### config.mk
export PLATFORM = ihp-sg13g2
export DESIGN_NAME = fft_input_reorder
export DESIGN_NICKNAME = d
export VERILOG_FILES = /design/src/rtl/fft_input_reorder_pkg.sv /design/src/rtl/fft_input_reorder_ram.sv /design/src/rtl/fft_input_reorder.sv
export SDC_FILE = /design/constraint.sdc
export NUM_CORES = 1
export LEC_CHECK = 0
export BUFFER_PORTS_ARGS = -buffer_cell sg13g2_buf_2
export CORE_MARGIN = 25
export CORE_UTILIZATION = 66
export CTS_CLUSTER_DIAMETER = 150
export DETAILED_ROUTE_END_ITERATION = 6
export PLACE_DENSITY = 0.95
export SLEW_MARGIN = 20
export SYNTH_ARGS = -nofsm -noshare
export SYNTH_HDL_FRONTEND = slang
export SYNTH_SLANG_ARGS = --single-unit
### constraint.sdc
create_clock -name clk -period 2.13 [get_ports clk]
set_input_delay 0.213 -clock clk [delete_from_list [all_inputs] [get_ports clk]]
set_output_delay 0.213 -clock clk [all_outputs]
set_load 0.005 [all_outputs]
### src/rtl/fft_input_reorder_pkg.sv
// fft_input_reorder_pkg
//   Shared types and helpers for the FFT input reorder buffer.
//   rd_state_e : reader FSM states
//   clog2()    : ceiling log2, usable in constant expressions
//   bitrev()   : reverse the low 'bits' bits of a value
package fft_input_reorder_pkg;

    typedef enum logic [0:0] {
        StIdle,
        StRead
    } rd_state_e;

    function automatic int unsigned clog2(input int unsigned value);
        int unsigned res;
        res = 0;
        while ((32'd1 << res) < value) begin
            res++;
        end
        return res;
    endfunction

    function automatic logic [31:0] bitrev(input logic [31:0] value, input int unsigned bits);
        logic [31:0] res;
        res = '0;
        for (int i = 0; i < int'(bits); i++) begin
            res[i] = value[int'(bits) - 1 - i];
        end
        return res;
    endfunction

endpackage

### src/rtl/fft_input_reorder_ram.sv
// fft_input_reorder_ram
//   Simple dual-port RAM: one write port, one registered read port.
//   clk   : clock
//   we    : write enable      waddr/wdata : write address/data
//   re    : read enable       raddr       : read address
//   rdata : read data, valid the cycle after re
module fft_input_reorder_ram #(
    parameter int unsigned DEPTH  = 16,
    parameter int unsigned WIDTH  = 33,
    parameter int unsigned ADDR_W = 4
) (
    input  logic              clk,
    input  logic              we,
    input  logic [ADDR_W-1:0] waddr,
    input  logic [WIDTH-1:0]  wdata,
    input  logic              re,
    input  logic [ADDR_W-1:0] raddr,
    output logic [WIDTH-1:0]  rdata
);

    logic [WIDTH-1:0] mem_q [DEPTH];

    always_ff @(posedge clk) begin
        if (we) begin
            mem_q[waddr] <= wdata;
        end
        if (re) begin
            rdata <= mem_q[raddr];
        end
    end

endmodule

### src/rtl/fft_input_reorder.sv
// fft_input_reorder
//   Collects N-sample frames from the filterbank into a ping-pong buffer and
//   replays each frame as a gapless burst in bit-reversed (or natural) order.
//   clk, rst_n            : clock, synchronous active-low reset
//   in_data/in_m/in_first : sample, metadata, filter-0 marker; valid on in_nd
//   out_data/out_m        : reordered sample and metadata; valid on out_nd
//   out_first             : first sample of an output frame
//   error                 : sticky; framing slip or buffer overflow
module fft_input_reorder
    import fft_input_reorder_pkg::*;
#(
    parameter int unsigned N      = 8,
    parameter int unsigned WIDTH  = 32,
    parameter int unsigned MWIDTH = 1,
    parameter int unsigned BITREV = 1
) (
    input  logic              clk,
    input  logic              rst_n,
    input  logic [WIDTH-1:0]  in_data,
    input  logic              in_nd,
    input  logic [MWIDTH-1:0] in_m,
    input  logic              in_first,
    output logic [WIDTH-1:0]  out_data,
    output logic              out_nd,
    output logic [MWIDTH-1:0] out_m,
    output logic              out_first,
    output logic              error
);

    localparam int unsigned LOG_N = clog2(N);
    localparam int unsigned DW    = WIDTH + MWIDTH;
    localparam logic [LOG_N-1:0] LastIdx = LOG_N'(N - 1);

    logic             wbank_q, wbank_d;
    logic [LOG_N-1:0] widx_q, widx_d;
    logic [1:0]       full_q, full_d;
    logic             error_q, error_d;

    rd_state_e        state_q;
    logic             rbank_q;
    logic [LOG_N-1:0] ridx_q;

    logic             rd_valid_q, rd_first_q;
    logic             out_nd_q, out_first_q;
    logic [DW-1:0]    out_q;

    // Reader hold; tied off in normal operation.
    logic read_hold;
    assign read_hold = 1'b0;

    logic             issue, issue_last, wr_sync, wr_done, overflow;
    logic [LOG_N-1:0] wr_idx, rd_idx;
    logic [DW-1:0]    ram_rdata;

    always_comb begin
        issue      = (state_q == StRead) && !read_hold;
        issue_last = issue && (ridx_q == LastIdx);
        wr_sync    = in_nd && in_first && (widx_q != '0);
        wr_done    = in_nd && !wr_sync && (widx_q == LastIdx);
        // The other bank is free if empty or its final read issues this cycle.
        overflow   = wr_done && full_q[~wbank_q] && !(issue_last && (rbank_q == ~wbank_q));

        wr_idx = wr_sync ? '0 : widx_q;
        rd_idx = (BITREV != 0) ? LOG_N'(bitrev(32'(ridx_q), LOG_N)) : ridx_q;

        full_d = full_q;
        if (issue_last) begin
            full_d[rbank_q] = 1'b0;
        end
        if (wr_done && !overflow) begin
            full_d[wbank_q] = 1'b1;
        end

        wbank_d = wbank_q;
        widx_d  = widx_q;
        if (in_nd) begin
            if (wr_sync) begin
                widx_d = LOG_N'(1);
            end else if (wr_done) begin
                widx_d = '0;
                if (!overflow) begin
                    wbank_d = ~wbank_q;
                end
            end else begin
                widx_d = widx_q + 1'b1;
            end
        end

        error_d = error_q | wr_sync | overflow;
    end

    always_ff @(posedge clk) begin
        if (!rst_n) begin
            wbank_q <= 1'b0;
            widx_q  <= '0;
            full_q  <= '0;
            error_q <= 1'b0;
        end else begin
            wbank_q <= wbank_d;
            widx_q  <= widx_d;
            full_q  <= full_d;
            error_q <= error_d;
        end
    end

    // Reader FSM. Looks at full_d so a bank completing this cycle starts
    // reading immediately, keeping back-to-back frames gapless.
    always_ff @(posedge clk) begin
        if (!rst_n) begin
            state_q <= StIdle;
            rbank_q <= 1'b0;
            ridx_q  <= '0;
        end else begin
            unique case (state_q)
                StIdle: begin
                    if (|full_d) begin
                        state_q <= StRead;
                        rbank_q <= ~full_d[0];
                        ridx_q  <= '0;
                    end
                end
                StRead: begin
                    if (issue_last) begin
                        ridx_q <= '0;
                        if (full_d[~rbank_q]) begin
                            rbank_q <= ~rbank_q;
                        end else begin
                            state_q <= StIdle;
                        end
                    end else if (issue) begin
                        ridx_q <= ridx_q + 1'b1;
                    end
                end
                default: state_q <= StIdle;
            endcase
        end
    end

    fft_input_reorder_ram #(
        .DEPTH  (2 * N),
        .WIDTH  (DW),
        .ADDR_W (LOG_N + 1)
    ) u_ram (
        .clk   (clk),
        .we    (in_nd),
        .waddr ({wbank_q, wr_idx}),
        .wdata ({in_m, in_data}),
        .re    (issue),
        .raddr ({rbank_q, rd_idx}),
        .rdata (ram_rdata)
    );

    // Two stages: RAM read register, then output register.
    always_ff @(posedge clk) begin
        if (!rst_n) begin
            rd_valid_q  <= 1'b0;
            rd_first_q  <= 1'b0;
            out_nd_q    <= 1'b0;
            out_first_q <= 1'b0;
            out_q       <= '0;
        end else begin
            rd_valid_q  <= issue;
            rd_first_q  <= issue && (ridx_q == '0);
            out_nd_q    <= rd_valid_q;
            out_first_q <= rd_valid_q && rd_first_q;
            if (rd_valid_q) begin
                out_q <= ram_rdata;
            end
        end
    end

    assign out_data  = out_q[WIDTH-1:0];
    assign out_m     = out_q[DW-1:WIDTH];
    assign out_nd    = out_nd_q;
    assign out_first = out_first_q;
    assign error     = error_q;

endmodule
### ihp-sg13g2_excerpts/config.mk
# From ihp-sg13g2/config.mk (excerpt)
# A value set with ?= is a default, which the design's own settings replace.
export DONT_USE_CELLS += \
sg13g2_lgcp_1 \
sg13g2_sighold \
sg13g2_slgcp_1 \
sg13g2_dfrbp_2
export CORE_MARGIN ?= 17.5
export PLACE_DENSITY ?= 0.65
export MIN_ROUTING_LAYER    ?= Metal2
export MAX_ROUTING_LAYER    ?= Metal5
### ihp-sg13g2_excerpts/tech.lef
# From ihp-sg13g2/lef/sg13g2_tech.lef (excerpt)
LAYER Metal1
  TYPE ROUTING ;
  DIRECTION HORIZONTAL ;
  PITCH 0.42 ;
  WIDTH 0.16 ;
END Metal1
LAYER Metal2
  TYPE ROUTING ;
  DIRECTION VERTICAL ;
  PITCH 0.48 ;
  WIDTH 0.20 ;
END Metal2
LAYER Metal3
  TYPE ROUTING ;
  DIRECTION HORIZONTAL ;
  PITCH 0.42 ;
  WIDTH 0.20 ;
END Metal3
LAYER Metal4
  TYPE ROUTING ;
  DIRECTION VERTICAL ;
  PITCH 0.48 ;
  WIDTH 0.20 ;
END Metal4
LAYER Metal5
  TYPE ROUTING ;
  DIRECTION HORIZONTAL ;
  PITCH 0.42 ;
  WIDTH 0.20 ;
END Metal5
# From ihp-sg13g2/lef/sg13g2_stdcell.lef (excerpt)
SITE CoreSite
  CLASS CORE ;
  SIZE 0.48 BY 3.78 ;
END CoreSite
### ihp-sg13g2_excerpts/setRC.tcl
# From ihp-sg13g2/setRC.tcl (excerpt)
# Resistance in kohm and capacitance in pF, per um of wire. Final timing uses extracted values instead.
set_layer_rc -layer Metal2 -resistance 2.53519E-03 -capacitance 1.69121E-04
set_layer_rc -layer Metal3 -resistance 1.54329E-03 -capacitance 1.82832E-04
set_layer_rc -layer Metal4 -resistance 6.31424E-04 -capacitance 1.66454E-04
set_layer_rc -layer Metal5 -resistance 6.84051E-04 -capacitance 8.57431E-05
set_wire_rc -signal -resistance 2.07259E-03 -capacitance 1.73072E-04
set_wire_rc -clock -resistance 2.48603E-03 -capacitance 1.44812E-04
### ihp-sg13g2_excerpts/cells.lib
/* Parts of the Liberty data used for synthesis and timing (excerpt, values as in the source). It
   holds, for a selection of cell families, the type with the most instances after synthesis of run
   1. Some cells of the worst setup path after synthesis of run 1 are included. Delay tables are
   given for some arcs of that path, cut to the rows and columns near its slews and loads. Where
   several tables fit an arc's edges, the slowest sets its delay; tables that set no delay on this
   path are left out. Other cells, attributes and tables are omitted. */
/* ihp-sg13g2/lib/sg13g2_stdcell_typ_1p20V_25C.lib */
library (sg13g2_stdcell_typ_1p20V_25C) {
  delay_model : table_lookup;
  capacitive_load_unit (1,pf);
  leakage_power_unit : "1pW";
  time_unit : "1ns";
  voltage_unit : "1V";
  input_threshold_pct_fall : 50;
  input_threshold_pct_rise : 50;
  nom_temperature : 25;
  nom_voltage : 1.2;
  output_threshold_pct_fall : 50;
  output_threshold_pct_rise : 50;
  slew_lower_threshold_pct_fall : 20;
  slew_lower_threshold_pct_rise : 20;
  slew_upper_threshold_pct_fall : 80;
  slew_upper_threshold_pct_rise : 80;
  operating_conditions (sg13g2_stdcell_typ_1p20V_25C) {
    process : 1;
    temperature : 25;
    voltage : 1.2;
  }
  lu_table_template (TIMING_DELAY_7x7ds1) {
    variable_1 : input_net_transition;
    variable_2 : total_output_net_capacitance;
  }
  cell (sg13g2_buf_1) {
    area : 7.2576;
    cell_leakage_power : 110.317;
    pin (X) {
      direction : "output";
      function : "A";
      max_capacitance : 0.3;
    }
    pin (A) {
      direction : "input";
      capacitance : 0.00226339;
      rise_capacitance : 0.00229273;
      fall_capacitance : 0.00223405;
    }
  }
  cell (sg13g2_buf_16) {
    area : 45.36;
    pin (X) {
      direction : "output";
      function : "A";
      max_capacitance : 4.8;
      timing () {
        related_pin : "A";
        timing_sense : positive_unate;
        timing_type : combinational;
        cell_rise (TIMING_DELAY_7x7ds1) {
          index_1 ("0.0186, 0.0966");
          index_2 ("0.001, 0.3744");
          values ( \
            "0.0559696, 0.129942", \
            "0.09361, 0.168776" \
          );
        }
        cell_fall (TIMING_DELAY_7x7ds1) {
          index_1 ("0.0186, 0.0966");
          index_2 ("0.001, 0.3744");
          values ( \
            "0.0631229, 0.12956", \
            "0.100157, 0.167888" \
          );
        }
      }
    }
    pin (A) {
      direction : "input";
      capacitance : 0.0170499;
      rise_capacitance : 0.0173358;
      fall_capacitance : 0.016764;
    }
  }
  cell (sg13g2_buf_8) {
    area : 23.5872;
    pin (X) {
      direction : "output";
      function : "A";
      max_capacitance : 2.4;
      timing () {
        related_pin : "A";
        timing_sense : positive_unate;
        timing_type : combinational;
        cell_rise (TIMING_DELAY_7x7ds1) {
          index_1 ("0.0186, 0.0966, 0.174, 0.3294");
          index_2 ("0.001, 0.1872");
          values ( \
            "0.0558704, 0.128711", \
            "0.0936785, 0.167695", \
            "0.118276, 0.194256", \
            "0.153844, 0.234287" \
          );
        }
      }
    }
    pin (A) {
      direction : "input";
      capacitance : 0.00856578;
      rise_capacitance : 0.00870885;
      fall_capacitance : 0.00842272;
    }
  }
  cell (sg13g2_dfrbpq_1) {
    area : 48.9888;
    cell_leakage_power : 510.516;
    pin (Q) {
      direction : "output";
      function : "IQ";
      max_capacitance : 0.3;
    }
    pin (CLK) {
      direction : "input";
      capacitance : 0.00276968;
      rise_capacitance : 0.00296935;
      fall_capacitance : 0.00253673;
    }
    pin (D) {
      direction : "input";
      capacitance : 0.00141962;
      rise_capacitance : 0.00140953;
      fall_capacitance : 0.00142972;
    }
    pin (RESET_B) {
      direction : "input";
      capacitance : 0.00508666;
      rise_capacitance : 0.00509659;
      fall_capacitance : 0.00507838;
    }
    ff (IQ,IQN) {
      clear : "RESET_B'";
      clocked_on : "CLK";
      next_state : "D";
    }
  }
  cell (sg13g2_mux2_1) {
    area : 18.144;
    cell_leakage_power : 246.339;
    pin (X) {
      direction : "output";
      function : "(!S*A0)+(S*A1)";
      max_capacitance : 0.3;
    }
    pin (A0) {
      direction : "input";
      capacitance : 0.00278055;
      rise_capacitance : 0.00282301;
      fall_capacitance : 0.00273808;
    }
    pin (A1) {
      direction : "input";
      capacitance : 0.00288461;
      rise_capacitance : 0.0029269;
      fall_capacitance : 0.00284232;
    }
    pin (S) {
      direction : "input";
      capacitance : 0.00505031;
      rise_capacitance : 0.00509659;
      fall_capacitance : 0.00500403;
    }
  }
  cell (sg13g2_mux2_2) {
    area : 19.9584;
    pin (X) {
      direction : "output";
      function : "(!S*A0)+(S*A1)";
      max_capacitance : 0.6;
      timing () {
        related_pin : "S";
        timing_sense : negative_unate;
        timing_type : combinational;
        when : "(A0 * !A1)";
        cell_fall (TIMING_DELAY_7x7ds1) {
          index_1 ("0.0186, 0.0966, 0.174");
          index_2 ("0.001, 0.0468, 0.078");
          values ( \
            "0.15996, 0.238554, 0.27659", \
            "0.193317, 0.272163, 0.310003", \
            "0.214624, 0.293276, 0.331283" \
          );
        }
      }
    }
    pin (A0) {
      direction : "input";
      capacitance : 0.00277208;
      rise_capacitance : 0.00281155;
      fall_capacitance : 0.0027326;
    }
    pin (A1) {
      direction : "input";
      capacitance : 0.00287527;
      rise_capacitance : 0.00291488;
      fall_capacitance : 0.00283566;
    }
    pin (S) {
      direction : "input";
      capacitance : 0.00504218;
      rise_capacitance : 0.0050886;
      fall_capacitance : 0.00499575;
    }
  }
  cell (sg13g2_nand2b_1) {
    area : 9.072;
    cell_leakage_power : 128.618;
    pin (Y) {
      direction : "output";
      function : "!(!A_N*B)";
      max_capacitance : 0.3;
    }
    pin (A_N) {
      direction : "input";
      capacitance : 0.00224218;
      rise_capacitance : 0.0022721;
      fall_capacitance : 0.00221226;
    }
    pin (B) {
      direction : "input";
      capacitance : 0.00302537;
      rise_capacitance : 0.00314371;
      fall_capacitance : 0.00290704;
    }
  }
  cell (sg13g2_nand2b_2) {
    area : 14.5152;
    pin (Y) {
      direction : "output";
      function : "!(!A_N*B)";
      max_capacitance : 0.6;
      timing () {
        related_pin : "A_N";
        timing_sense : positive_unate;
        timing_type : combinational;
        cell_fall (TIMING_DELAY_7x7ds1) {
          index_1 ("0.0186, 0.0966, 0.174");
          index_2 ("0.001, 0.0468");
          values ( \
            "0.0842136, 0.188233", \
            "0.122387, 0.226631", \
            "0.148539, 0.254066" \
          );
        }
      }
    }
    pin (A_N) {
      direction : "input";
      capacitance : 0.00219968;
      rise_capacitance : 0.00223209;
      fall_capacitance : 0.00216728;
    }
    pin (B) {
      direction : "input";
      capacitance : 0.00561566;
      rise_capacitance : 0.00570838;
      fall_capacitance : 0.00552294;
    }
  }
  cell (sg13g2_nor3_2) {
    area : 16.3296;
    pin (Y) {
      direction : "output";
      function : "!(A+B+C)";
      max_capacitance : 0.6;
      timing () {
        related_pin : "C";
        timing_sense : negative_unate;
        timing_type : combinational;
        cell_rise (TIMING_DELAY_7x7ds1) {
          index_1 ("0.0186, 0.0966");
          index_2 ("0.001, 0.0468");
          values ( \
            "0.0462979, 0.253526", \
            "0.0695274, 0.282839" \
          );
        }
      }
    }
    pin (A) {
      direction : "input";
      capacitance : 0.00575969;
      rise_capacitance : 0.00569391;
      fall_capacitance : 0.00582547;
    }
    pin (B) {
      direction : "input";
      capacitance : 0.0057518;
      rise_capacitance : 0.00575015;
      fall_capacitance : 0.00575344;
    }
    pin (C) {
      direction : "input";
      capacitance : 0.00557185;
      rise_capacitance : 0.00574315;
      fall_capacitance : 0.00540054;
    }
  }
  cell (sg13g2_o21ai_1) {
    area : 9.072;
    cell_leakage_power : 126.64;
    pin (Y) {
      direction : "output";
      function : "!((A1+A2)*B1)";
      max_capacitance : 0.3;
    }
    pin (A1) {
      direction : "input";
      capacitance : 0.00337155;
      rise_capacitance : 0.00346418;
      fall_capacitance : 0.00327892;
    }
    pin (A2) {
      direction : "input";
      capacitance : 0.0033406;
      rise_capacitance : 0.00352754;
      fall_capacitance : 0.00315366;
    }
    pin (B1) {
      direction : "input";
      capacitance : 0.00320963;
      rise_capacitance : 0.00329962;
      fall_capacitance : 0.00311964;
    }
  }
}
=== Use of the excerpt's cells after synthesis of run 1 ===
{| class="wikitable"
|+ Cells by type
! cell type !! number !! total area (um2)
|-
| dfrbpq_1 || 610 || 29883.2
|-
| mux2_1 || 546 || 9906.6
|-
| nand2b_1 || 136 || 1233.8
|-
| o21ai_1 || 122 || 1106.8
|-
| buf_1 || 87 || 631.4
|-
| buf_8 || 68 || 1603.9
|-
| mux2_2 || 31 || 618.7
|-
| buf_16 || 9 || 408.2
|-
| nor3_2 || 4 || 65.3
|-
| nand2b_2 || 2 || 29.0
|-
| types not in the excerpt (25) || 493 || 6671.0
|-
| all cells || 2108 || 52158.0
|}

=== Cell delays on the worst setup path before layout of run 1 ===
OpenSTA, ideal clock, no wires.

* Path kind: in2reg
* Arrival at the input port: 0.2130 ns

{| class="wikitable"
|+ Arc by arc
! cell type !! pins !! edge in and out !! input slew (ns) !! load (pF) !! arc delay (ns)
|-
| buf_16 || A->X || fall->fall || 0.0000 || 0.0360 || 0.0605
|-
| nand2b_2 || A_N->Y || fall->fall || 0.0221 || 0.0132 || 0.1137
|-
| nand2b_2 || A_N->Y || fall->fall || 0.0544 || 0.0167 || 0.1374
|-
| nor3_2 || C->Y || fall->rise || 0.0648 || 0.0087 || 0.0956
|-
| buf_8 || A->X || rise->rise || 0.0967 || 0.0673 || 0.1200
|-
| buf_16 || A->X || rise->rise || 0.0492 || 0.0509 || 0.0807
|-
| mux2_2 || S->X || rise->fall || 0.0279 || 0.0014 || 0.1647
|}

* Arrival: 0.9855 ns
* Required time: 2.0067 ns
* Setup slack: 1.0212 ns

==> results of run 1 <==
-- sequential cells by signal (all words and copies together), names as in the netlist --
signal,cells
u_ram.rdata,33
out_first,1
out_nd,1
state_q,1
ridx_q,3
widx_q,3
error,1
rbank_q,1
rd_valid_q,1
rd_first_q,1
u_ram.mem_q,528
full_q,2
out_q,33
wbank_q,1
-- metal layers --
| metal | global-route usage, % | up-vias | wire length [µm] |
|---|---|---|---|
| Metal1 | - | 9134 | - |
| Metal2 | 35.3 | 9861 | 58000 |
| Metal3 | 19.6 | 1424 | 46500 |
| Metal4 | 1.79 | 22 | 11300 |
| Metal5 | 0 | - | 132 |
-- cell type report --
cell class                      instances  area share [%]
Clock buffer                           98            7.35
Inverter                               19           0.177
Multi-Input combinational cell       1241            30.9
Sequential cell                       610            49.4
Tie cell                              610            7.32
Timing Repair Buffer                  364            4.84
-- cell usage after synthesis --
cell type and number:
sg13g2_dfrbpq_1 610, sg13g2_mux2_1 546, sg13g2_nand2b_1 136, sg13g2_o21ai_1 122
sg13g2_buf_1 87, sg13g2_buf_8 68, sg13g2_mux4_1 66, sg13g2_a22oi_1 63
sg13g2_a21oi_1 62, sg13g2_nand2_1 52, sg13g2_nor2_1 52, sg13g2_buf_2 39
sg13g2_buf_4 34, sg13g2_mux2_2 31, sg13g2_nand3_1 31, sg13g2_a221oi_1 21
sg13g2_inv_1 17, sg13g2_nand4_1 16, sg13g2_buf_16 9, sg13g2_and2_1 6
sg13g2_nor2_2 6, sg13g2_nand3b_1 5, sg13g2_a21o_1 4, sg13g2_nor3_2 4
sg13g2_nor4_1 4, sg13g2_nor3_1 3, sg13g2_nor4_2 3, sg13g2_inv_2 2
sg13g2_nand2b_2 2, sg13g2_or2_1 2, sg13g2_and4_1 1, sg13g2_nand2_2 1
sg13g2_nor2b_1 1, sg13g2_or2_2 1, sg13g2_tiehi 1
-- per-stage QoR --
step	hold slack, ps	power (mW)	cells	utilization, %	instance area [µm²]
finish	77.6	27.7	2942	78.2	60500
global route	8.20	28.2	2942	78.2	60500
CTS	8.37	27.6	2942	78.2	60500
detailed placement	287	17.6	2844	72.4	56000
global placement	271	17.5	2844	72.4	56000
floorplan	244	17.3	2717	-	56600
-- where the power goes --
part	total [mW]	switching [mW]	internal, mW
Clock	10.2	3.48	6.68
Combinational	1.16	0.568	0.586
Sequential	16.4	0.231	16.2
Total	27.7	4.28	23.5
-- worst max path at each step --
stage / endpoint / slack (ps) / cells past startpoint
after detailed placement: u_ram.mem_q[12][8] / 360 / 7
after global placement: u_ram.mem_q[12][4] / 440 / 7
after floorplan: u_ram.mem_q[2][10] / 1020 / 7
final: u_ram.mem_q[1][3] / 180 / 6
after CTS: u_ram.mem_q[1][3] / 240 / 6
after global routing: u_ram.mem_q[1][9] / 110 / 6
-- kinds of logic (layout without fill, tap and decap cells) --
logic type | after synthesis | after routing | synth area share, %
other | 1 | 610 | 0.0139
multiplexers | 643 | 643 | 25.0
AND/OR/NAND/NOR | 326 | 326 | 5.60
AO/OA/AOI/OAI | 272 | 272 | 5.19
flip-flops | 610 | 610 | 57.3
buffers and inverters | 256 | 481 | 6.90
==> run summary, run 1 <==
Counting the fill cells in the layout gives 2388. The area of the multi-input gates came out at 0.0187 mm². The biggest area contributor in the post-synthesis netlist is sg13g2_dfrbpq_1.

The data arrival time at the worst-slack endpoint is 2150 ps, and the number of nets with antenna violations after detailed routing is 0. The run gives 4 as the CTS H-tree depth. For the setup slack of the most critical reg-to-reg path, the log shows 180 ps.

The number of rows created at floorplan is 73. Summing every instance area after synthesis gives 0.0522 mm². Dividing total power by cell area gives a power density of 459 mW/mm². The total number of vias is 20441, and the static leakage power is 1580 nW. The count of buffers added on input and output ports is 72. The hold-critical path depth is 2. Between clock sinks in the finished design, the worst skew comes to 19.8 ps.

The critical path contains buffers and inverters numbering 3 combined. The net count of the finished layout is 2977. The I/O pin count was 73; the post-route minimum period was 1950 ps. After synthesis, the mean cell area works out to 24.7 µm². The via count of the first global-routing pass is 20369. Area of the die: 0.110 mm². The worst-path maximum fanout came out at 8. The detailed router's first-iteration violation count was 1753. The cell with the largest stage delay on the worst path is sg13g2_nor4_2.

After detailed routing, the average wire length per cell comes to 39.4 µm. 0 antenna diodes ended up in the layout. Setup repair after global routing left no endpoint under its margin.

The global routing usage summed across all routing layers is 13.7%, and the setup slack of the critical path after layout is 176 ps. Critical setup path kind: flop to flop. After synthesis, the largest area contributor takes up 57.3% of total cell area. Max-slew violation count: 0.

Relative to the synthesized area, the layout overhead comes to 15.9%. The number of gates resized after CTS was 0. After synthesis, flip-flops and latches occupy 57.3% of the total area. Synthesis inferred 610 register bits. The worst setup path is captured at a flop. The congestion estimate from routability-driven global placement came to 0.472. The logs give 2320 ps for the required time reported for the critical path endpoint and 74800 µm for the post-DP HPWL. In this run, CTS created clock tree buffers numbering 94. The worst hold-check path type is primary input to flop.

The logs give 17 for the maximum number of pins on one net before global-route repair and 0 ps for the setup TNS. The logs give 1 for the number of max-fanout violations in the final report and 355 ps for the worst slack after detailed placement. Start point of the critical path: widx_q[0]. Post-route clock period utilization: 91.7%. The worst setup path is launched from a flop.

The routed via count divided by cell count was 6.95; the timing-limited maximum frequency was 0.512 GHz. The number of synthesis warnings is 1. TritonCTS built the clock tree. The total wire length after detailed routing came out at 116000 µm. The largest single stage delay on the critical path is 370 ps. After clock tree synthesis, the clock-pin slew on the worst setup and hold paths is 30 ps.

In this run the critical register-to-register path is captured at u_ram.mem_q[1][3]. The area of the core was 0.0774 mm²; the number of optimization iterations in the first detailed-route pass was 5. The die is 331 µm wide. The logs give 0 for the number of failing hold endpoints at the final stage and 170000 µm for the wire length of the first global-routing pass.

Yosys attributes the largest share of cell area to sg13g2_dfrbpq_1 (57%), sg13g2_mux2_1 (19%), sg13g2_mux4_1 (4.8%). In this run the vertical extent of the chip is 331 µm. Measured against its own limit, the worst slew margin works out to 76.4%. The tree built by TritonCTS fans out to 610 sinks. The later pin in the worst-skew pair is clocked with a latency of 330 ps. Buffers inserted to repair hold after CTS numbered 0.

The run gives 0 as the setup fix buffers added after clock tree synthesis. In the layout the commonest cells are sg13g2_dfrbpq_1 (610), sg13g2_tiehi (610), sg13g2_mux2_1 (546). Setup violations remaining at the end of the flow were counted as 0.

Overall overflow remaining after global route: 0. For this floorplan the total number of well-tap instances is 0. The endpoint with the worst hold slack was u_ram.mem_q[0][13]. For the pin with the worst max-slew slack, the measured transition is 591 ps.

In this run the deepest clock path goes through 3 buffers. The cell count after synthesis is 2108. The final reports fail on fanout limit.

Of the cells placed in the final design, the portion with a size suffix greater than 1 is 9.21%. Walking the worst path, the cells encountered are buf_1, nand3b_1, nor4_2, buf_8, buf_1, mux2_1. The cell depth of the worst flop-to-flop path came out at 6.

The startpoint identified for the worst hold timing path is in_data[13]. The most numerous cell type found on the critical path is sg13g2_buf_1. Once the floorplan was initialized, standard cells occupied 67.4% of the core. The startpoint identified for the worst register-to-register timing path is widx_q[0].

The tools report the number of remaining DRC errors as 0. The category of cells accounting for the largest share of critical-path delay was simple AND/OR/NAND/NOR gates. The logs give 15.0 mV for the largest vdd supply drop and 0 for the number of antenna violations at the first check in global routing. Across the run, the number of max-cap violations was 0. In the final layout, flip-flops and latches occupy 0.0299 mm². Clock tree synthesis selected as its root buffer the cell sg13g2_buf_16. The number of different library cells used by synthesis comes to 35.

The run finished, with violations left.
Note: power is estimated with default switching activity, not from simulation.
==> inputs of run 2 (changes only) <==
--- a/config.mk
+++ b/config.mk
@@ -5,9 +5,10 @@
 export SDC_FILE = /design/constraint.sdc
 export NUM_CORES = 1
 export LEC_CHECK = 0
+export ABC_AREA = 1
 export BUFFER_PORTS_ARGS = -buffer_cell sg13g2_buf_2
 export CORE_MARGIN = 25
-export CORE_UTILIZATION = 66
+export CORE_UTILIZATION = 65
 export CTS_CLUSTER_DIAMETER = 150
 export DETAILED_ROUTE_END_ITERATION = 6
 export PLACE_DENSITY = 0.95
==> run 2 against run 1 <==
The run still ends with fanout limit unresolved. Via count increased by 36%. Wire length increased by 23%. Global-route usage increased by 3.3 points. Critical endpoint is now u_ram.rdata[21]. Highest routed layer unchanged.
==> run summary, run 2 <==
The flow ran to the end, but the final reports show violations. The checks that failed: fanout limit. Number of remaining DRC errors: 0 (unchanged). The run gives 210000 µm (+23%) as the wire length of the first global-routing pass. For the tap cell count, the log shows 0 (unchanged). The number of flip-flops in the largest register was 528 (unchanged). The logs give 26139 (+28%) for the via count of the first global-routing pass and 65.7% (-1.7 points) for the starting utilization of the core area. The tools report the cell count after synthesis as 2811 (+33%). The largest vdd supply drop was 12.8 mV (-15%). The die extent in y came out at 325 µm (-2.0%). The total net switching power is 5.30 mW (+24%). The post-route minimum period is 1960 ps (+5.43 ps), and the static leakage power is 1470 nW (-6.9%). The run gives 0 (unchanged) as the max-slew violation count.

By area, the combinational part of the netlist is dominated by compound AO/OA/AOI/OAI gates. The routed via count divided by cell count came out at 7.42 (+6.8%). The area of the core was 0.0746 mm² (-3.6%). For the total non-filler cell area in the finished layout, the log shows 0.0591 mm² (-2.2%).

In the post-synthesis netlist, the cell with the most instances is sg13g2_dfrbpq_1. The timing-limited maximum frequency is 0.510 GHz (-0.28%). The synthesis-stage register bit count was 610 (unchanged); the clock share of power was 35.5% (-1.1 points).

TritonCTS built the clock tree. Fraction of the yosys area taken by sequential cells: 61.0% (+3.7 points). The overall power is 29.3 mW (+5.5%), and the post-synthesis area per instance is 17.4 µm² (-30%). The CTS buffer count is 94 (unchanged), and the worst setup skew after layout is 12.2 ps (-7.56 ps). The post-cts gate resize count was 0 (unchanged); the mux share of post-synthesis cell area was 0% (-25 points). The count of port buffers added during placement was 72 (unchanged); the placement-stage cell area was 0.0546 mm² (-2.6%). The clock-pin slew of the registers on the worst-case setup and hold paths works out to 30 ps (about the same).

The post-DP HPWL is 77500 µm (+3.7%). The tools report the number of nets with antenna violations after detailed routing as 0 (unchanged). The tools report the critical path endpoint category as a flop. The post-route clock period utilization was 92.0% (+0.26 points). The synthesized-area fraction occupied by and/or/nand/nor cells was 15.6% (+10 points); the combinational power share was 5.4% (+1.2 points). Ranked by flip-flop count, first place goes to u_ram.mem_q. The logs give 171 ps (-5.43 ps) for the setup slack of the critical path after layout and 0 (unchanged) for the number of antenna violations at the first check in global routing. For the overall overflow remaining after global route, the log shows 0 (unchanged). Post-synthesis xor/xnor area fraction: 0% (unchanged). The total wire length after detailed routing was 142000 µm (+23%); the number of max-fanout violations in the final report was 1 (unchanged). The logs give 79.3% (+1.1 points) for the utilization after layout and 2230 ps (+80 ps) for the data arrival time at the worst-slack endpoint. For the number of optimization iterations in the first detailed-route pass, the log shows 5 (unchanged). The run gives 0 (unchanged) as the number of failing hold endpoints at the final stage.

Critical setup path kind: flop to flop. For the clock sink count, the log shows 610 (unchanged). In this run the clock root is driven by a sg13g2_buf_8. The post-synthesis to final-layout area growth came out at 20.6%.

In the layout the commonest cells are sg13g2_dfrbpq_1 (610), sg13g2_tiehi (610), sg13g2_nand2_1 (595). The fraction of layout instances using a drive strength above 1 is 6.43% (-2.8 points). For the area of the die, the log shows 0.105 mm² (-3.9%). For this run, the leading register cell type out of synthesis is sg13g2_dfrbpq_1. The die boundary width was 325 µm (-2.0%). The power share of the sequential group came out at 59.0% (-0.2 points). The final routed wire length divided by cell count is 38.0 µm (-3.5%). Setup repair after global routing left no endpoint under its margin.

For the internal power of the cells, the log shows 24.0 mW (+2.2%). The worst slew slack as a fraction of its limit is 73.9% (-2.5 points). The cell type with the highest aggregate area in the netlist was sg13g2_dfrbpq_1.

Counting instances in the post-synthesis netlist gives the leading cell types as sg13g2_dfrbpq_1 (610), sg13g2_nand2_1 (595), sg13g2_o21ai_1 (466), sg13g2_a21oi_1 (211), sg13g2_a22oi_1 (192). The setup TNS was 0 ps (unchanged); the worst slack after detailed placement was 356 ps (+0.718 ps). For the final number of setup-violating endpoints, the log shows 0 (unchanged).

The pin slew with the least headroom to its limit was 654 ps (+63.3 ps). For the post-synthesis instance area, the log shows 0.0490 mm² (-6.0%). The I/O pin count was 73 (unchanged). Insertion delay to the later sink of the worst-skew pair: 430 ps (+100 ps). The number of rows created at floorplan is 72 (-1.4%). The largest registers in the layout are u_ram.mem_q: 528 flops, out_q: 33 flops, u_ram.rdata: 33 flops.

The kind of launch point of the worst setup path is a flop. The number of violations of the max-capacitance limit is 0 (unchanged). By area the synthesized netlist is led by sg13g2_dfrbpq_1 (61%), sg13g2_nand2_1 (8.8%), sg13g2_o21ai_1 (8.6%). The worst-case clock buffer depth is 3 (unchanged). The share of the synthesized area in the top cell type was 61.0% (+3.7 points).

The run gives 0.481 (+1.9%) as the final weighted congestion in routability-driven placement. Detailed router's first-iteration violation count: 3477 (+98%). Switching power share of the total: 18.1% (+2.7 points). The compound-cell area share of the yosys netlist was 16.9% (+12 points). The total power divided by cell area was 495 mW/mm² (+7.9%); the global routing usage summed across all routing layers was 17.0% (+3.3 points).

The run gives 0 (unchanged) as the antenna diode count. Number of distinct library cells after synthesis: 26 (-26%). Worst hold-check path type: primary input to flop.

The total number of vias is 27809 (+36%), and the worst-path maximum fanout is 8 (unchanged). The maximum number of pins on one net before global-route repair is 17 (unchanged), and the CTS H-tree depth is 4 (unchanged). The count of filler cells inserted in the layout is 2324 (-2.7%). The run gives 1 (unchanged) as the number of synthesis warnings.

For the post-layout net count, the log shows 3783 (+27%). For the required time reported for the critical path endpoint, the log shows 2400 ps (+80 ps).
==> run 2: cell types whose count changed after synthesis, sizes merged, moves of 24 or more <==
cell    delta
mux2     -577
nand2    +548
o21ai    +344
a21oi    +150
nand2b   -138
nand3    +138
a22oi    +129
inv       +74
mux4      -66
nor2      +62
and2      +28
buf       +27
nand4     +24
==> run 2: per-stage QoR <==
step,hold WS [ps],std cells
global placement,252,3642
detailed placement,257,3642
global route,7.23,3748
finish,37.7,3748
floorplan,246,3420
CTS,2.00,3747
==> run 2: area by class of cell <==
type / count / area, µm² / area share, %
clock buffer: 98 / 4420 / 7.48
inverter: 93 / 544 / 0.921
multi-input combinational: 1843 / 15900 / 26.9
sequential: 610 / 29900 / 50.5
tie: 610 / 4430 / 7.49
timing repair buffer: 494 / 3920 / 6.63
==> run 2: path summary, 6_finish.rpt <==
kind | startpoint | to | slack [ps] | depth (start not counted)
max | ridx_q[1] | u_ram.rdata[21] | 170 | 8
min | in_data[22] | u_ram.mem_q[14][22] | 40 | 3
max reg2reg | ridx_q[1] | u_ram.rdata[21] | 170 | 8
min reg2reg | rd_first_q | out_first | 260 | 1
==> run 2: power groups by stage <==
stage / registers, mW / clock network, mW / logic, mW
floorplan: 17.2 / 0 / 0.948
global placement: 17.3 / 0 / 1.19
detailed placement: 17.3 / 0 / 1.28
CTS: 17.2 / 10.2 / 1.42
global route: 17.3 / 10.7 / 1.70
finish: 17.3 / 10.4 / 1.59
==> run 2: what timing repair did <==
action	in CTS	in global routing
endpoints found under the hold margin	9	1
setup buffers	0	0
hold buffers	7	1
==> run 2: metal layers <==
layer | share of wire, % | wire length, µm | global-route usage (%)
Metal5 | 0.65 | 926 | 0.106
Metal4 | 19 | 27700 | 5.73
Metal3 | 38 | 53900 | 22.7
Metal2 | 42 | 60000 | 42.3
==> run 2: critical path, cell delays in order, from the launching register on <==
cell and delay [ps]:
sg13g2_dfrbpq_1 230, sg13g2_inv_1 50, sg13g2_nor2_1 500, sg13g2_buf_2 280, sg13g2_buf_1 230, sg13g2_a22oi_1 150, sg13g2_nand3_1 90, sg13g2_nand3_1 140
sg13g2_a22oi_1 130
==> run 2: logic make-up (layout without fill, tap and decap cells) <==
family | count (synthesis) | after routing
simple gates | 971 | 971
buf+inv | 357 | 685
compound gates | 872 | 872
flops | 610 | 610
other cells | 1 | 610
==> inputs of run 3 (changes only) <==
--- a/config.mk
+++ b/config.mk
@@ -7,11 +7,13 @@
 export LEC_CHECK = 0
 export ABC_AREA = 1
 export BUFFER_PORTS_ARGS = -buffer_cell sg13g2_buf_2
+export CAP_MARGIN = 20
 export CORE_MARGIN = 25
-export CORE_UTILIZATION = 65
+export CORE_UTILIZATION = 61
 export CTS_CLUSTER_DIAMETER = 150
 export DETAILED_ROUTE_END_ITERATION = 6
-export PLACE_DENSITY = 0.95
+export HOLD_SLACK_MARGIN = 0.06
+export PLACE_DENSITY = 0.91
 export SLEW_MARGIN = 20
 export SYNTH_ARGS = -nofsm -noshare
 export SYNTH_HDL_FRONTEND = slang
==> constraint.sdc (replaced) <==
create_clock -name clk -period 1.95 [get_ports clk]
set_input_delay 0.195 -clock clk [delete_from_list [all_inputs] [get_ports clk]]
set_output_delay 0.195 -clock clk [all_outputs]
set_load 0.005 [all_outputs]
==> run 3 against run 2 <==
The flow still finishes with violations (fanout limit). Combinational power is essentially flat. Highest routed layer unchanged. Wire length shrank 17%. Flip-flop and latch count did not move. Register-to-register slack improved by 120 ps. Die area is 5.5% higher. Sequential power is 9% higher. Sequential share of layout area fell by 0.22 points. Cell count grew 0.27%. Worst setup slack got worse by 64 ps. Clock skew decreased by 2.2 ps.
==> run summary, run 3 (synthesized netlist as in run 2, its figures left out) <==
For the worst slew slack as a fraction of its limit, the log shows 80.9% (+7.0 points). Maximum number of pins on one net before global-route repair: 17 (unchanged). The largest registers in the layout are u_ram.mem_q: 528 flops, out_q: 33 flops, u_ram.rdata: 33 flops.

The run gives 48500 µm (-9.9%) as the wire length on Metal3. The area of the core was 0.0791 mm² (+6.0%); the utilization after layout was 75.1% (-4.2 points). The largest vdd supply drop is 13.3 mV (+4.2%), and the total number of vias is 25127 (-9.6%). For the combinational power share, the log shows 5.0% (-0.4 points). Final weighted congestion in routability-driven placement: 0.486 (+0.94%). The run finished, with violations left.

Number of nets with antenna violations after detailed routing: 0 (unchanged). STA classifies the critical path endpoint as a flop. The total net switching power is 5.28 mW (-0.24%).

The total wire length after detailed routing came out at 118000 µm (-17%). The number of flip-flops in the largest register works out to 528 (unchanged). The tools report the worst slack after detailed placement as 305 ps (-50.9 ps). From synthesis to final layout, the design area changed by 21.2%. Clock-pin slew of the registers on the worst-case setup and hold paths: 30 ps (about the same).

The tools report the kind of launch point of the worst setup path as a primary input. The logs give 0 (unchanged) for the number of failing hold endpoints at the final stage and 0.0159 mm² (unchanged) for the area of the multi-input gates. The tools report the post-layout net count as 3793 (+0.26%). The checks that failed: fanout limit.

The post-DP HPWL is 76700 µm (-1.1%), and the internal power of the cells is 26.2 mW (+9.4%). For the global routing usage summed across all routing layers, the log shows 13.6% (-3.5 points). The starting utilization of the core area came out at 62.0% (-3.7 points). Setup repair after global routing left no endpoint under its margin.

The worst hold-check path type is primary input to flop. The delay of the slowest cell on the worst path is 370 ps (-130 ps), and the clock sink count is 610 (unchanged). The routed wire length on Metal4 was 14400 µm (-48%); the post-route clock period utilization was 94.5%. The routed via count divided by cell count was 6.69 (-9.9%); the number of rows created at floorplan was 74 (+2.8%). Number of remaining DRC errors: 0 (unchanged). The setup slack of the critical path after layout is 107 ps (-63.5 ps), and the I/O pin count is 73 (unchanged). The switching power share of the total came out at 16.8% (-1.3 points). The required time reported for the critical path endpoint was 2120 ps (-280 ps). The count of filler cells inserted in the layout was 2900 (+25%). For the finished layout, the period the worst path requires is 1840 ps.

The die boundary width was 333 µm (+2.7%). The die extent in y is 333 µm (+2.7%). The worst-path maximum fanout was 8 (unchanged); the number of optimization iterations in the first detailed-route pass was 5 (unchanged). Walking the worst path, the cells encountered are dlygate4sd3_1, buf_2, nand2_2, inv_2, nor2_2, nor2_2, nand3_1, buf_1, buf_1, o21ai_1. The power share of the sequential group was 59.7% (+0.7 points); the timing-limited maximum frequency was 0.543 GHz. On the critical path, the stage with the largest delay is an instance of sg13g2_dlygate4sd3_1.

TritonCTS built the clock tree. The fraction of layout instances using a drive strength above 1 is 6.87% (+0.44 points), and the wire length on Metal2 is 54400 µm (-9.4%). The data arrival time at the worst-slack endpoint is 2010 ps (-220 ps). The clock share of power is 35.3% (-0.2 points), and the setup TNS is 0 ps (unchanged).

For the number of violations of the max-capacitance limit, the log shows 0 (unchanged). The run gives 94 (unchanged) as the CTS buffer count. The tools report the clock root buffer as sg13g2_buf_16. Detailed router's first-iteration violation count: 2433 (-30%). The number of max-fanout violations in the final report is 1 (unchanged). The number of antenna violations at the first check in global routing is 0 (unchanged). Final number of setup-violating endpoints: 0 (unchanged). The total power divided by cell area came out at 531 mW/mm² (+7.2%).

The static leakage power was 1690 nW (+15%); the area of the die was 0.111 mm² (+5.5%). The run gives 4 (unchanged) as the CTS H-tree depth. The tools report the via count of the first global-routing pass as 24326 (-6.9%). For the antenna diode count, the log shows 0 (unchanged). The tools report the wire length of the first global-routing pass as 180000 µm (-14%). The run gives 330 ps (-100 ps) as the insertion delay to the later sink of the worst-skew pair.

The run gives 0.0299 mm² (unchanged) as the sequential standard cell area. The overall overflow remaining after global route was 0 (unchanged). The count of port buffers added during placement was 72 (unchanged); the max-slew violation count was 0 (unchanged). The pin slew with the least headroom to its limit is 478 ps (-176 ps), and the worst-case clock buffer depth is 3 (unchanged). Worst setup skew after layout: 9.98 ps (-2.23 ps). The critical path is of the primary input to flop type. Leaving out fill and tap cells, the most frequent cells in the layout are sg13g2_dfrbpq_1 (610), sg13g2_tiehi (610), sg13g2_nand2_1 (595).

The register with the most flip-flops was u_ram.mem_q. The tap cell count came out at 0 (unchanged). The topmost layer with routed signal wires was Metal5.

The final routed wire length divided by cell count works out to 31.4 µm (-17%).
run 3: per-layer routing:
layer	GRT usage (%)	vias up
Metal5	0.104	-
Metal1	-	11397
Metal3	19.8	1957
Metal2	33.7	11712
Metal4	2.20	61
run 3: worst paths after layout:
path	depth (start not counted)	end	slack, ps	from
worst min-delay path	3	u_ram.mem_q[8][30]	100	in_data[30]
worst min register to register	1	out_first	260	rd_first_q
worst max-delay path	10	u_ram.mem_q[11][19]	110	in_nd
worst max register to register	10	u_ram.rdata[21]	290	ridx_q[1]
run 3: power by group through the flow:
stage / sequential, mW / clock [mW] / combinational, mW
CTS: 18.8 / 11.1 / 1.49
floorplan: 18.8 / 0 / 1.04
global route: 18.9 / 11.5 / 1.73
detailed placement: 18.9 / 0 / 1.39
finish: 18.8 / 11.1 / 1.57
global placement: 18.9 / 0 / 1.31
run 3: worst max-delay path, delay by kind of cell:
| kind | cells | cell delay (ps) |
|---|---|---|
| compound gates | 1 | 180 |
| buf+inv | 5 | 1000 |
| simple gates | 4 | 640 |
run 3: metrics by stage:
step	instances	hold WS, ps	power [mW]	area [µm²]
2_1_floorplan	3420	246	19.8	53400
3_3_place_gp	3652	255	20.2	54800
3_5_place_dp	3652	253	20.3	54800
4_1_cts	3758	61.8	31.3	59400
5_1_grt	3758	70.1	32.1	59400
6_report	3758	99.1	31.5	59400
run 3: final cells by class:
cell class              instances  area share (%)
inverters                      93           0.917
flip-flops and latches        610            50.3
repair buffers                504            7.00
multi-input cells            1843            26.8
clock buffers                  98            7.49
tie cells                     610            7.45
run 3: repair_timing:
action,CTS,global route
endpoints found under the hold margin,13,0
hold buffers,8,0
gates resized for setup,0,0
setup buffers,0,0
